<file path="config.mk">
export PLATFORM = asap7
export DESIGN_NAME = vjtag_regbank_flat
export DESIGN_NICKNAME = d
export VERILOG_FILES = /design/src/rtl/vjtag_regbank_if.sv /design/src/rtl/vjtag_regbank.sv /design/src/flat_wrapper.sv
export SDC_FILE = /design/constraint.sdc
export NUM_CORES = 1
export LEC_CHECK = 0
export BUFFER_PORTS_ARGS = -buffer_cell BUFx3_ASAP7_75t_R
export CELL_PAD_IN_SITES_DETAIL_PLACEMENT = 2
export CELL_PAD_IN_SITES_GLOBAL_PLACEMENT = 2
export CORE_MARGIN = 1
export CORE_UTILIZATION = 37
export CORNER = TC
export CTS_CLUSTER_DIAMETER = 50
export CTS_CLUSTER_SIZE = 10
export DETAILED_ROUTE_END_ITERATION = 7
export GPL_TIMING_DRIVEN = 0
export PLACE_DENSITY = 0.81
export SYNTH_ARGS = -nofsm -noshare
export SYNTH_HDL_FRONTEND = slang
export SYNTH_SLANG_ARGS = --single-unit
</file>
<file path="constraint.sdc">
# times in ps, capacitances in fF
create_clock -name tck -period 280 [get_ports tck]
set_input_delay 42 -clock tck [delete_from_list [all_inputs] [get_ports tck]]
set_output_delay 42 -clock tck [all_outputs]
set_load 10 [all_outputs]
</file>
<file path="src/rtl/vjtag_regbank_if.sv">
// Virtual-JTAG hub <-> client signal bundle.
//   tdi                 serial data from hub
//   tdo                 serial data back to hub (driven by the client)
//   ir_in               virtual instruction register
//   virtual_state_cdr   Capture-DR qualifier
//   virtual_state_sdr   Shift-DR qualifier
//   virtual_state_udr   Update-DR qualifier
// master = hub side, slave = register-bank client side.
interface vjtag_regbank_if #(
  parameter int IR_WIDTH = 3
) ();
  logic                tdi;
  logic                tdo;
  logic [IR_WIDTH-1:0] ir_in;
  logic                virtual_state_cdr;
  logic                virtual_state_sdr;
  logic                virtual_state_udr;

  modport master (
    output tdi, ir_in, virtual_state_cdr, virtual_state_sdr, virtual_state_udr,
    input  tdo
  );

  modport slave (
    input  tdi, ir_in, virtual_state_cdr, virtual_state_sdr, virtual_state_udr,
    output tdo
  );
endinterface

</file>
<file path="src/rtl/vjtag_regbank.sv">
// Virtual-JTAG register bank client.
// Exposes BYPASS, ID, ADDR, DATA and STATUS data registers selected by the
// virtual IR. DATA reads/writes NUM_REGS control registers at the current
// address (optionally auto-incrementing); STATUS captures a fabric word.
// Ports:
//   tck            JTAG clock from the hub; all state updates on posedge
//   rst            asynchronous reset, active-high
//   jtag           hub signal bundle (tdi, tdo, ir_in, CDR/SDR/UDR qualifiers)
//   status_in      fabric status word, sampled on Capture-DR of STATUS
//   ctrl_out       control registers, reg[i] at [i*DR_WIDTH +: DR_WIDTH]
//   update_strobe  one-tck pulse following each accepted DATA write
//   update_addr    address of the most recent accepted DATA write
module vjtag_regbank #(
  parameter int                 IR_WIDTH   = 3,
  parameter int                 DR_WIDTH   = 8,
  parameter int                 NUM_REGS   = 4,
  parameter int                 ADDR_WIDTH = 2,
  parameter logic [DR_WIDTH-1:0] ID_VALUE  = 8'hA5,
  parameter int                 AUTO_INC   = 1
) (
  input  logic                         tck,
  input  logic                         rst,
  vjtag_regbank_if.slave               jtag,
  input  logic [DR_WIDTH-1:0]          status_in,
  output logic [NUM_REGS*DR_WIDTH-1:0] ctrl_out,
  output logic                         update_strobe,
  output logic [ADDR_WIDTH-1:0]        update_addr
);

  localparam logic [IR_WIDTH-1:0] IR_ID     = IR_WIDTH'(1);
  localparam logic [IR_WIDTH-1:0] IR_ADDR   = IR_WIDTH'(2);
  localparam logic [IR_WIDTH-1:0] IR_DATA   = IR_WIDTH'(3);
  localparam logic [IR_WIDTH-1:0] IR_STATUS = IR_WIDTH'(4);

  logic                  bypass_reg;
  logic [DR_WIDTH-1:0]   sr;
  logic [ADDR_WIDTH-1:0] addr;
  logic [DR_WIDTH-1:0]   regs [NUM_REGS];

  logic                  sel_sr;
  logic                  addr_in_range;
  logic [ADDR_WIDTH-1:0] addr_inc;
  logic [DR_WIDTH-1:0]   rd_data;

  // Every code that is not a real data register behaves as BYPASS.
  always_comb begin
    sel_sr = 1'b0;
    case (jtag.ir_in)
      IR_ID, IR_ADDR, IR_DATA, IR_STATUS: sel_sr = 1'b1;
      default:                            sel_sr = 1'b0;
    endcase
  end

  assign jtag.tdo = sel_sr ? sr[0] : bypass_reg;

  always_comb begin
    addr_in_range = (32'(addr) < NUM_REGS);
    if (32'(addr) + 1 == NUM_REGS) begin
      addr_inc = '0;
    end else begin
      addr_inc = addr + ADDR_WIDTH'(1);
    end
  end

  // Out-of-range addresses match no register and read back as zero.
  always_comb begin
    rd_data = '0;
    for (int i = 0; i < NUM_REGS; i++) begin
      if (addr == ADDR_WIDTH'(i)) rd_data = regs[i];
    end
  end

  always_ff @(posedge tck or posedge rst) begin
    if (rst) begin
      bypass_reg    <= 1'b0;
      sr            <= '0;
      addr          <= '0;
      update_strobe <= 1'b0;
      update_addr   <= '0;
      for (int i = 0; i < NUM_REGS; i++) regs[i] <= '0;
    end else begin
      update_strobe <= 1'b0;
      // Qualifiers are normally exclusive; if not, capture wins over shift over update.
      if (jtag.virtual_state_cdr) begin
        case (jtag.ir_in)
          IR_ID:     sr <= ID_VALUE;
          IR_ADDR:   sr <= DR_WIDTH'(addr);
          IR_DATA:   sr <= rd_data;
          IR_STATUS: sr <= status_in;
          default:   bypass_reg <= 1'b0;
        endcase
      end else if (jtag.virtual_state_sdr) begin
        if (sel_sr) begin
          sr <= {jtag.tdi, sr[DR_WIDTH-1:1]};
        end else begin
          bypass_reg <= jtag.tdi;
        end
      end else if (jtag.virtual_state_udr) begin
        case (jtag.ir_in)
          IR_ADDR: addr <= sr[ADDR_WIDTH-1:0];
          IR_DATA: begin
            if (addr_in_range) begin
              for (int i = 0; i < NUM_REGS; i++) begin
                if (addr == ADDR_WIDTH'(i)) regs[i] <= sr;
              end
              update_addr   <= addr;
              update_strobe <= 1'b1;
              if (AUTO_INC != 0) addr <= addr_inc;
            end else if (AUTO_INC != 0) begin
              addr <= '0;
            end
          end
          default: ;
        endcase
      end
    end
  end

  for (genvar g = 0; g < NUM_REGS; g++) begin : g_ctrl
    assign ctrl_out[g*DR_WIDTH +: DR_WIDTH] = regs[g];
  end

endmodule

</file>
<file path="src/flat_wrapper.sv">
// flat-port wrapper written by rule: the top's interface ports become plain ports
module vjtag_regbank_flat 
#(
  parameter int                 IR_WIDTH   = 3,
  parameter int                 DR_WIDTH   = 8,
  parameter int                 NUM_REGS   = 4,
  parameter int                 ADDR_WIDTH = 2,
  parameter logic [DR_WIDTH-1:0] ID_VALUE  = 8'hA5,
  parameter int                 AUTO_INC   = 1
)
  (tck, rst, status_in, ctrl_out, update_strobe, update_addr, jtag_tdi, jtag_ir_in, jtag_virtual_state_cdr, jtag_virtual_state_sdr, jtag_virtual_state_udr, jtag_tdo);
  vjtag_regbank_if #(.IR_WIDTH(IR_WIDTH)) jtag_i ();
  input  logic tck;
  input  logic rst;
  input  logic [DR_WIDTH-1:0] status_in;
  output logic [NUM_REGS*DR_WIDTH-1:0] ctrl_out;
  output logic update_strobe;
  output logic [ADDR_WIDTH-1:0] update_addr;
  input wire logic [$bits(jtag_i.tdi)-1:0] jtag_tdi;
  input wire logic [$bits(jtag_i.ir_in)-1:0] jtag_ir_in;
  input wire logic [$bits(jtag_i.virtual_state_cdr)-1:0] jtag_virtual_state_cdr;
  input wire logic [$bits(jtag_i.virtual_state_sdr)-1:0] jtag_virtual_state_sdr;
  input wire logic [$bits(jtag_i.virtual_state_udr)-1:0] jtag_virtual_state_udr;
  output wire logic [$bits(jtag_i.tdo)-1:0] jtag_tdo;
  assign jtag_i.tdi = jtag_tdi;
  assign jtag_i.ir_in = jtag_ir_in;
  assign jtag_i.virtual_state_cdr = jtag_virtual_state_cdr;
  assign jtag_i.virtual_state_sdr = jtag_virtual_state_sdr;
  assign jtag_i.virtual_state_udr = jtag_virtual_state_udr;
  assign jtag_tdo = jtag_i.tdo;
  vjtag_regbank #(.IR_WIDTH(IR_WIDTH), .DR_WIDTH(DR_WIDTH), .NUM_REGS(NUM_REGS), .ADDR_WIDTH(ADDR_WIDTH), .ID_VALUE(ID_VALUE), .AUTO_INC(AUTO_INC)) u_core (.tck(tck), .rst(rst), .jtag(jtag_i), .status_in(status_in), .ctrl_out(ctrl_out), .update_strobe(update_strobe), .update_addr(update_addr));
endmodule
</file>
==> run_results.csv, run 1 <==
group,metric,value,unit
status,status,"completed",
critical_path,cp-end-kind,"flip-flop",
timing,clock_skew,5.231,ps
routing,wire_per_inst,2.210,um
routing,detail_route.vias_per_cell,6.500,
global_routing,grt_pass1_wl,1.558,mm
synthesis,synthesis.instances,277,
routing,drtPass1Iterations,2,
critical_path,worstSetupStartpointType,"flip-flop",
power_and_ir_drop,leakage,36.95,nW
critical_path,cp_top_family,"compound AO/OA/AOI/OAI gates",
timing,rsz0062_at_grt,"false",
synthesis,synth_top_area_frac,0.4584,
global_routing,globalRoute.totalOverflow,0,
critical_path,cp.required,316,ps
floorplanning,core-area,100.9,sq um
critical_path,cp.buffers_inverters,2,
placement,post-place-cells,447,
clock_tree,clockBufferDepth,2,
timing,slew_headroom,0.5688,
global_routing,m3_usage,0.1836,
clock_tree,insertion_delay,57,ps
timing,slew_violations,0,
routing,vias,2977,
final_layout,drive_gt1_frac,0.3698,
clock_tree,clkSinkCount,46,
floorplanning,fp.dieW,12.14,um
placement,gp_congestion,0.6007,
final_layout,syn_to_final_growth,26.14,%
synthesis,ys.flop_type,"DFFASRHQNx1",
final_layout,diodes,0,
placement,dp_hpwl,789.7,um
clock_tree,cts_buffers,5,
floorplanning,row_count,37,
final_layout,fillers,669,
critical_path,critPathMaxFanout,4,
global_routing,use_m4,0.02446,
floorplanning,initial_core_util,0.3771,
critical_path,crit_chain,"BUFx3 -> BUFx3 -> OR2x2 -> OA211x2 -> AO21x1 -> OA211x2 -> OAI22x1",
timing,worstMarginPinSlew,138.0,ps
synthesis,synth.area.top_cells,"DFFASRHQNx1 (46%), OA21x2 (8.3%), NAND2x1 (7.1%), AO21x1 (6.4%), INVx1 (5.6%)",
timing,max_freq,3664,MHz
critical_path,path_class,"reg2reg",
floorplanning,die_y,12.14,um
job,maxCapViolCount,0,
power_and_ir_drop,clkPwrFrac,0.160,
global_routing,grt_pass1_vias,2967,
floorplanning,io-pin-count,53,
global_routing,grt_usage,0.08459,
routing,drc,0,
power_and_ir_drop,seqPwrFrac,0.330,
clock_tree,clk_pin_slew,42,ps
critical_path,crit_slowest_cell,"DFFASRHQNx1",
critical_path,crit_arrival,309,ps
synthesis,ys_types,27,
global_routing,grt_max_degree,31,
clock_tree,htreeDepth,2,
timing,hold_viol_final,0,
power_and_ir_drop,ir_drop,3.246,mV
synthesis,yosysTopAreaCell,"DFFASRHQNx1",
floorplanning,dieArea,147.4,sq um
final_layout,stdcell_count,458,
power_and_ir_drop,switching_share,0.4608,
timing,min_period,272.9,ps
synthesis,syn_avg_cell_area,0.1373,sq um
placement,io_buffers,50,
power_and_ir_drop,internal-power,0.3734,mW
clock_tree,cts_tree,"built",
power_and_ir_drop,p_per_area,14430,nW/um^2
critical_path,max_stage_delay,72,ps
routing,totalWireLength,1.012,mm
global_routing,grtUsagem2,0.1800,
final_layout,largest_reg_flops,32,
global_routing,busiest_layer,"M3",
timing,fin_crit_sh,0.9748,
synthesis,async_reset_ff_frac,1.000,
routing,drt_iter0_drc,54,
final_layout,design_area,47.98,sq um
synthesis,ys_seq_elements,46,
min_path,hold_class,"in2async",
synthesis,ys_warn_count,1,
clock_tree,clockRootBuffer,"BUFx2",
power_and_ir_drop,switchingPower,0.3191,mW
synthesis,synth_area,38.04,sq um
final_layout,fin_nets,400,
timing,finalSetupViolCount,0,
synthesis,yosysSeqAreaShare,0.4584,
placement,place_area,46.79,sq um
power_and_ir_drop,comb_power_share,0.510,
routing,ant_nets,0,
==> power by group through the flow <==
stage | registers (mW) | logic (mW) | clock network [mW]
global placement | 0.236 | 0.342 | 0
CTS | 0.229 | 0.356 | 0.113
finish | 0.229 | 0.353 | 0.111
floorplan | 0.231 | 0.267 | 0
detailed placement | 0.237 | 0.346 | 0
global route | 0.231 | 0.367 | 0.117
==> logic make-up (layout without fill, tap and decap cells) <==
kind of cell,Yosys count,after routing,share of synthesized area
AO/OA/AOI/OAI,96,96,0.2756
XOR/XNOR,1,1,0.004216
buffers and inverters,66,128,0.09889
flip-flops,46,46,0.4584
other,1,46,0.001150
AND/OR/NAND/NOR,67,67,0.1617
==> layout by cell type (no fill, tap or decap), drive strengths merged <==
cell / instances
NOR2: 8
AO221: 7
XNOR2: 1
OR2: 7
OR3: 2
TIEHI: 46
NAND2: 31
OAI21: 4
AOI21: 4
AO32: 4
AND4: 1
AOI221: 2
AND5: 1
AND3: 10
OA21: 31
OA211: 10
AO21: 28
OAI22: 6
BUF: 78
INV: 50
AND2: 7
DFFASRHQN: 46
==> worst reg2reg max path, stage delays in order (launching register included) <==
cell	delay (ps)
DFFASRHQNx1	72
BUFx3	30
BUFx3	22
OR2x2	23
OA211x2	37
AO21x1	23
OA211x2	32
OAI22x1	15
==> cells in the mapped netlist (5+ instances only) <==
cell,count
AND2x2,7
AND3x1,10
AO21x1,28
AO221x1,7
BUFx2,9
BUFx6f,5
DFFASRHQNx1,46
INVx1,49
NAND2x1,31
NOR2x1,7
OA211x2,10
OA21x2,31
OAI22x1,6
OR2x2,7
==> repair_timing <==
action / 4_1_cts / 5_1_grt
endpoints found under the hold margin: 1 / 0
hold buffers: 1 / 0
pin swaps: 0 / 0
setup endpoints to repair: 12 / 2
gates resized for setup: 2 / 1
setup buffers: 2 / 0
==> area by class of cell <==
type,count,area [sq um],area share
flip-flops and latches,46,17.44,0.3634
well taps,74,2.158,0.04497
repair buffers,54,4.855,0.1012
tie cells,46,2.012,0.04193
inverters,50,2.231,0.04649
multi-input cells,164,16.91,0.3525
clock buffers,8,0.8165,0.01702
plain buffers,16,1.560,0.03251
==> layer usage <==
layer / up-vias / wire (um)
M1: 1084 / -
M3: 152 / 517
M2: 1705 / 384
M6: 0 / 0
M5: 0 / 35
M7: - / 0
M4: 36 / 75
==> metrics by stage <==
step | total power, mW | util | setup TNS [ps] | setup slack, ps | hold slack [ps]
after floorplan | 0.4975 | - | 0 | 24.33 | 52.08
after global placement | 0.5776 | 0.4613 | -160.1 | -25.31 | 63.38
after detailed placement | 0.5829 | 0.4638 | -139.7 | -22.92 | 63.20
after CTS | 0.6973 | 0.4755 | 0 | 7.544 | 8.493
after global routing | 0.7149 | 0.4756 | 0 | 0.5437 | 10.07
final | 0.6925 | 0.4756 | 0 | 7.054 | 8.002
==> final timing paths <==
kind	startpoint	to	slack (ps)	cells after the start
worst max register to register	u_core.addr[1]	u_core.sr[1]	7	7
min in group tck	jtag_tdi	u_core.bypass_reg	18	3
worst max-delay path	u_core.addr[1]	u_core.sr[1]	7	7
worst min register to register	u_core.ctrl_out[12]	u_core.ctrl_out[12]	60	1
worst min-delay path	rst	u_core.ctrl_out[4]	8	2
max in group asynchronous	rst	u_core.addr[1]	176	3
Note: power is estimated with default switching activity, not from simulation.
==> run 2, diff against run 1 <==
--- a/config.mk
+++ b/config.mk
@@ -15,7 +15,7 @@
 export CTS_CLUSTER_SIZE = 10
 export DETAILED_ROUTE_END_ITERATION = 7
 export GPL_TIMING_DRIVEN = 0
-export PLACE_DENSITY = 0.81
+export PLACE_DENSITY_LB_ADDON = 0.3
 export SYNTH_ARGS = -nofsm -noshare
 export SYNTH_HDL_FRONTEND = slang
 export SYNTH_SLANG_ARGS = --single-unit
==> run_results.csv, run 2 (synthesis gave the netlist of run 1 again) <==
group,metric,value,unit
status,status,"completed",
timing,slew_violations,0,
final_layout,multi_input_comb_area,16.85,sq um
routing,drtPass1Iterations,3,
critical_path,crit_top_cell,"BUFx3",
clock_tree,clockBufferDepth,2,
routing,wl_m2,385,um
timing,hold_viol_final,0,
floorplanning,fp.dieW,12.14,um
placement,post-place-cells,447,
power_and_ir_drop,power,0.6843,mW
routing,wire_per_inst,2.181,um
floorplanning,io-pin-count,53,
power_and_ir_drop,internal-power,0.3628,mW
power_and_ir_drop,seqPwrFrac,0.334,
critical_path,critPathMaxFanout,10,
floorplanning,die_y,12.14,um
routing,wl_m4,64,um
timing,clock_skew,7.243,ps
clock_tree,cts_tree,"built",
clock_tree,htreeDepth,2,
global_routing,grt_pass1_vias,2903,
final_layout,drive_gt1_frac,0.3672,
global_routing,grt_usage,0.08418,
job,maxCapViolCount,0,
floorplanning,core-area,100.9,sq um
final_layout,syn_to_final_growth,26.03,%
power_and_ir_drop,leakage,36.92,nW
power_and_ir_drop,ir_drop,3.306,mV
critical_path,crit_slowest_cell,"DFFASRHQNx1",
routing,vias,2958,
critical_path,crit_chain,"BUFx3 -> NOR2x1 -> BUFx3 -> AO221x1 -> OA211x2 -> OAI22x1",
timing,min_period,271.4,ps
power_and_ir_drop,switching_share,0.4698,
critical_path,worstSetupStartpointType,"flip-flop",
power_and_ir_drop,comb_power_share,0.514,
final_layout,fillers,706,
clock_tree,clockRootBuffer,"BUFx2",
final_layout,stdcell_count,458,
power_and_ir_drop,clkPwrFrac,0.152,
routing,drt_iter0_drc,71,
critical_path,cp.buffers_inverters,2,
routing,drc,0,
min_path,hold_class,"in2async",
floorplanning,initial_core_util,0.3771,
clock_tree,clk_pin_slew,44,ps
critical_path,crit_arrival,311,ps
timing,slew_headroom,0.6926,
global_routing,globalRoute.totalOverflow,0,
critical_path,path_class,"reg2reg",
placement,gp_congestion,0.6085,
timing,fin_crit_sh,0.9692,
placement,io_buffers,50,
timing,finalSetupViolCount,0,
routing,dr.max_layer_used,"M5",
global_routing,grt_max_degree,28,
clock_tree,clkSinkCount,46,
final_layout,diodes,0,
final_layout,layout_commonest_cell,"BUFx3",
final_layout,largest_reg_flops,32,
final_layout,seq_area,17.44,sq um
timing,rsz0062_at_grt,"false",
critical_path,cp-end-kind,"flip-flop",
clock_tree,cts_buffers,5,
clock_tree,insertion_delay,59,ps
power_and_ir_drop,switchingPower,0.3215,mW
placement,dp_hpwl,789.7,um
global_routing,grt_pass1_wl,1.539,mm
routing,totalWireLength,999,um
critical_path,cp.required,320,ps
floorplanning,row_count,37,
critical_path,max_stage_delay,71,ps
power_and_ir_drop,p_per_area,14280,nW/um^2
routing,detail_route.vias_per_cell,6.459,
timing,worstMarginPinSlew,98.36,ps
final_layout,fin_nets,400,
final_layout,final_cell_mix,"BUFx3 (54), INVx1 (47), DFFASRHQNx1 (46), TIEHIx1 (46), OA21x2 (31)",
routing,wl_m3,511,um
timing,max_freq,3685,MHz
critical_path,cp_top_family,"compound AO/OA/AOI/OAI gates",
floorplanning,dieArea,147.4,sq um
routing,ant_nets,0,
[run 2: cell types whose count changed in the layout (fill, tap and decap cells not counted)]
cell	delta
BUFx12	-1
INVx5	+1
BUFx8	-1
NOR2x1	+1
BUFx16f	+1
NOR2x2	-1
[run 2: final timing paths]
| path | from | to | slack (ps) | cells past startpoint |
|---|---|---|---|---|
| hold / removal | rst | u_core.ctrl_out[3] | 8 | 3 |
| setup reg to reg | u_core.addr[1] | u_core.sr[3] | 9 | 6 |
| hold reg to reg | u_core.ctrl_out[12] | u_core.ctrl_out[12] | 60 | 1 |
| max in group asynchronous | rst | u_core.ctrl_out[10] | 192 | 4 |
| setup / recovery | u_core.addr[1] | u_core.sr[3] | 9 | 6 |
| min in group tck | jtag_tdi | u_core.bypass_reg | 15 | 3 |
[run 2: repair_timing]
item	in CTS	in global routing
gates resized for setup	1	2
hold buffers	2	0
setup endpoints to repair	12	3
endpoints found under the hold margin	20	0
setup buffers	1	0
cloned	0	0
[run 2: cell type report]
class / instances / area share
repair buffers: 54 / 0.1028
clock inverters: 1 / 0.002129
tie cells: 46 / 0.04197
plain buffers: 16 / 0.03285
well taps: 74 / 0.04501
multi-input cells: 164 / 0.3516
flip-flops and latches: 46 / 0.3637
clock buffers: 7 / 0.01338
inverters: 50 / 0.04653
[run 2: routing by layer]
layer / up-vias / GRT usage
M7: - / 0
M6: 0 / 0
M5: 0 / 0.02696
M4: 38 / 0.02150
M3: 149 / 0.1816
M2: 1687 / 0.1791
M1: 1084 / -
[run 2: power groups by stage]
stage	clock network [mW]	logic (mW)	registers [mW]
after floorplan	0	0.267	0.231
after global placement	0	0.341	0.236
after detailed placement	0	0.347	0.237
after CTS	0.105	0.353	0.229
after global routing	0.110	0.365	0.232
final	0.104	0.352	0.228
[run 2: per-stage QoR]
stage                     setup TNS, ps  area [sq um]  setup WS [ps]    util  hold slack [ps]
after floorplan                       0         40.01          24.33       -            52.08
after global placement           -136.7         46.54         -22.75  0.4613            63.14
after detailed placement         -160.3         46.87         -25.58  0.4647            62.99
after CTS                             0         47.91          2.003  0.4749            8.328
after global routing                  0         47.94         0.7728  0.4752            6.671
final                                 0         47.94          8.631  0.4752            8.380
[run 2: worst reg2reg max path: stages (launching register included)]
cell,delay [ps]
DFFASRHQNx1,71
BUFx3,30
NOR2x1,29
BUFx3,40
AO221x1,35
OA211x2,34
OAI22x1,15
==> run 3, diff against run 2 <==
--- a/config.mk
+++ b/config.mk
@@ -11,6 +11,7 @@
 export CORE_MARGIN = 1
 export CORE_UTILIZATION = 37
 export CORNER = TC
+export CTS_BUF_LIST = BUFx16f_ASAP7_75t_R
 export CTS_CLUSTER_DIAMETER = 50
 export CTS_CLUSTER_SIZE = 10
 export DETAILED_ROUTE_END_ITERATION = 7
==> run_results.csv, run 3 (synthesis gave the netlist of run 1 again) <==
group,metric,value,unit
status,status,"completed",
critical_path,crit_arrival,293,ps
timing,clock_skew,2.579,ps
global_routing,grt_max_degree,28,
final_layout,largest_reg_flops,32,
final_layout,fin_nets,398,
timing,slew_violations,0,
floorplanning,die_y,12.14,um
clock_tree,htreeDepth,2,
routing,vias,2917,
floorplanning,io-pin-count,53,
clock_tree,cts_buffers,5,
final_layout,drive_gt1_frac,0.3586,
final_layout,layout_commonest_cell,"BUFx3",
floorplanning,row_count,37,
critical_path,cp-end-kind,"flip-flop",
global_routing,grt_pass1_vias,2892,
critical_path,path_class,"reg2reg",
final_layout,final_core_util,0.4842,
placement,io_buffers,50,
routing,detail_route.vias_per_cell,6.397,
min_path,hold_class,"in2async",
clock_tree,clockRootBuffer,"BUFx16f",
clock_tree,clk_pin_slew,12,ps
routing,wire_per_inst,2.180,um
timing,fin_crit_sh,0.9818,
critical_path,critPathLaunch,"u_core.addr[0]",
clock_tree,clkSinkCount,46,
timing,rsz0062_at_grt,"true",
routing,drtPass1Iterations,3,
placement,dp_hpwl,789.7,um
routing,drc,0,
power_and_ir_drop,power,0.7874,mW
power_and_ir_drop,leakage,38.67,nW
clock_tree,cts_tree,"built",
final_layout,final_cell_mix,"BUFx3 (54), INVx1 (49), DFFASRHQNx1 (46), TIEHIx1 (46), OA21x2 (31)",
timing,min_period,274.9,ps
timing,slew_headroom,0.6946,
floorplanning,core-area,100.9,sq um
power_and_ir_drop,ir_drop,4.472,mV
timing,max_freq,3638,MHz
global_routing,grt_usage,0.08404,
placement,gp_congestion,0.6085,
timing,hold_slack,18.28,ps
critical_path,crit_chain,"BUFx2 -> NOR2x1 -> BUFx2 -> AO221x1 -> OA211x2 -> OAI22x1",
global_routing,grt_pass1_wl,1.541,mm
floorplanning,initial_core_util,0.3771,
critical_path,crit_slowest_cell,"DFFASRHQNx1",
clock_tree,clockBufferDepth,2,
critical_path,max_stage_delay,53,ps
timing,hold_viol_final,0,
critical_path,cp.required,298,ps
routing,drt_iter0_drc,63,
critical_path,r2r_start,"u_core.addr[0]",
floorplanning,dieArea,147.4,sq um
critical_path,worstSetupStartpointType,"flip-flop",
floorplanning,fp.dieW,12.14,um
routing,totalWireLength,994,um
power_and_ir_drop,p_per_area,16120,nW/um^2
job,maxCapViolCount,0,
routing,ant_nets,0,
clock_tree,insertion_delay,41,ps
final_layout,diodes,0,
timing,worstMarginPinSlew,97.73,ps
global_routing,globalRoute.totalOverflow,0,
critical_path,critPathMaxFanout,10,
timing,finalSetupViolCount,0,
final_layout,syn_to_final_growth,28.40,%
critical_path,crit_top_cell,"BUFx2",
-- run 3: layer usage --
metal | vias to the layer above | global-route usage | wire, um
M2 | 1657 | 0.1797 | 388
M5 | 0 | 0.02335 | 34
M1 | 1080 | - | -
M6 | 0 | 0 | 0
M4 | 41 | 0.02257 | 58
M7 | - | 0 | 0
M3 | 139 | 0.1824 | 512
-- run 3: timing repair --
| action | 4_1_cts | 5_1_grt |
|---|---|---|
| setup endpoints to repair | 11 | 8 |
| hold buffers | 0 | 0 |
| setup buffers | 1 | 0 |
| cloned | 0 | 0 |
| resized for setup | 1 | 1 |
-- run 3: layout make-up --
cell class              count  area, sq um
well taps                  74        2.158
flip-flops and latches     46        17.44
tie cells                  46        2.012
repair buffers             52        4.782
plain buffers              16        1.575
clock inverters             3       0.2041
fillers                   698        52.04
clock buffers               5        1.604
multi-input cells         164        16.85
inverters                  50        2.216
-- run 3: path summary, 6_finish.rpt --
check | depth (start not counted) | to | slack [ps]
max | 6 | u_core.sr[3] | 5
min | 2 | u_core.ctrl_out[3] | 18
max reg2reg | 6 | u_core.sr[3] | 5
min reg2reg | 1 | u_core.ctrl_out[12] | 64
max in group asynchronous | 3 | u_core.ctrl_out[14] | 192
min in group tck | 2 | u_core.bypass_reg | 26
-- run 3: critical path, delay by kind of cell (launching register included) --
kind            cells  cell delay [ps]
buf+inv             2               76
compound gates      3               86
simple gates        1               34
flops               1               53
-- run 3: per-stage QoR --
stage                     cell area (sq um)  setup TNS (ps)  setup WS [ps]  cells
after CTS                             48.83               0          1.088    456
after global routing                  48.84          -3.565         -2.014    456
after floorplan                       40.01               0          24.33    322
after global placement                46.54          -136.7         -22.75    446
after detailed placement              46.87          -160.3         -25.58    447
final                                 48.84               0          5.086    456
-- run 3: power breakdown --
part	switching (mW)	total, mW	internal (mW)
clock	0.0779	0.205	0.127
combinational	0.225	0.350	0.124
sequential	0.0307	0.233	0.202
total	0.334	0.787	0.454
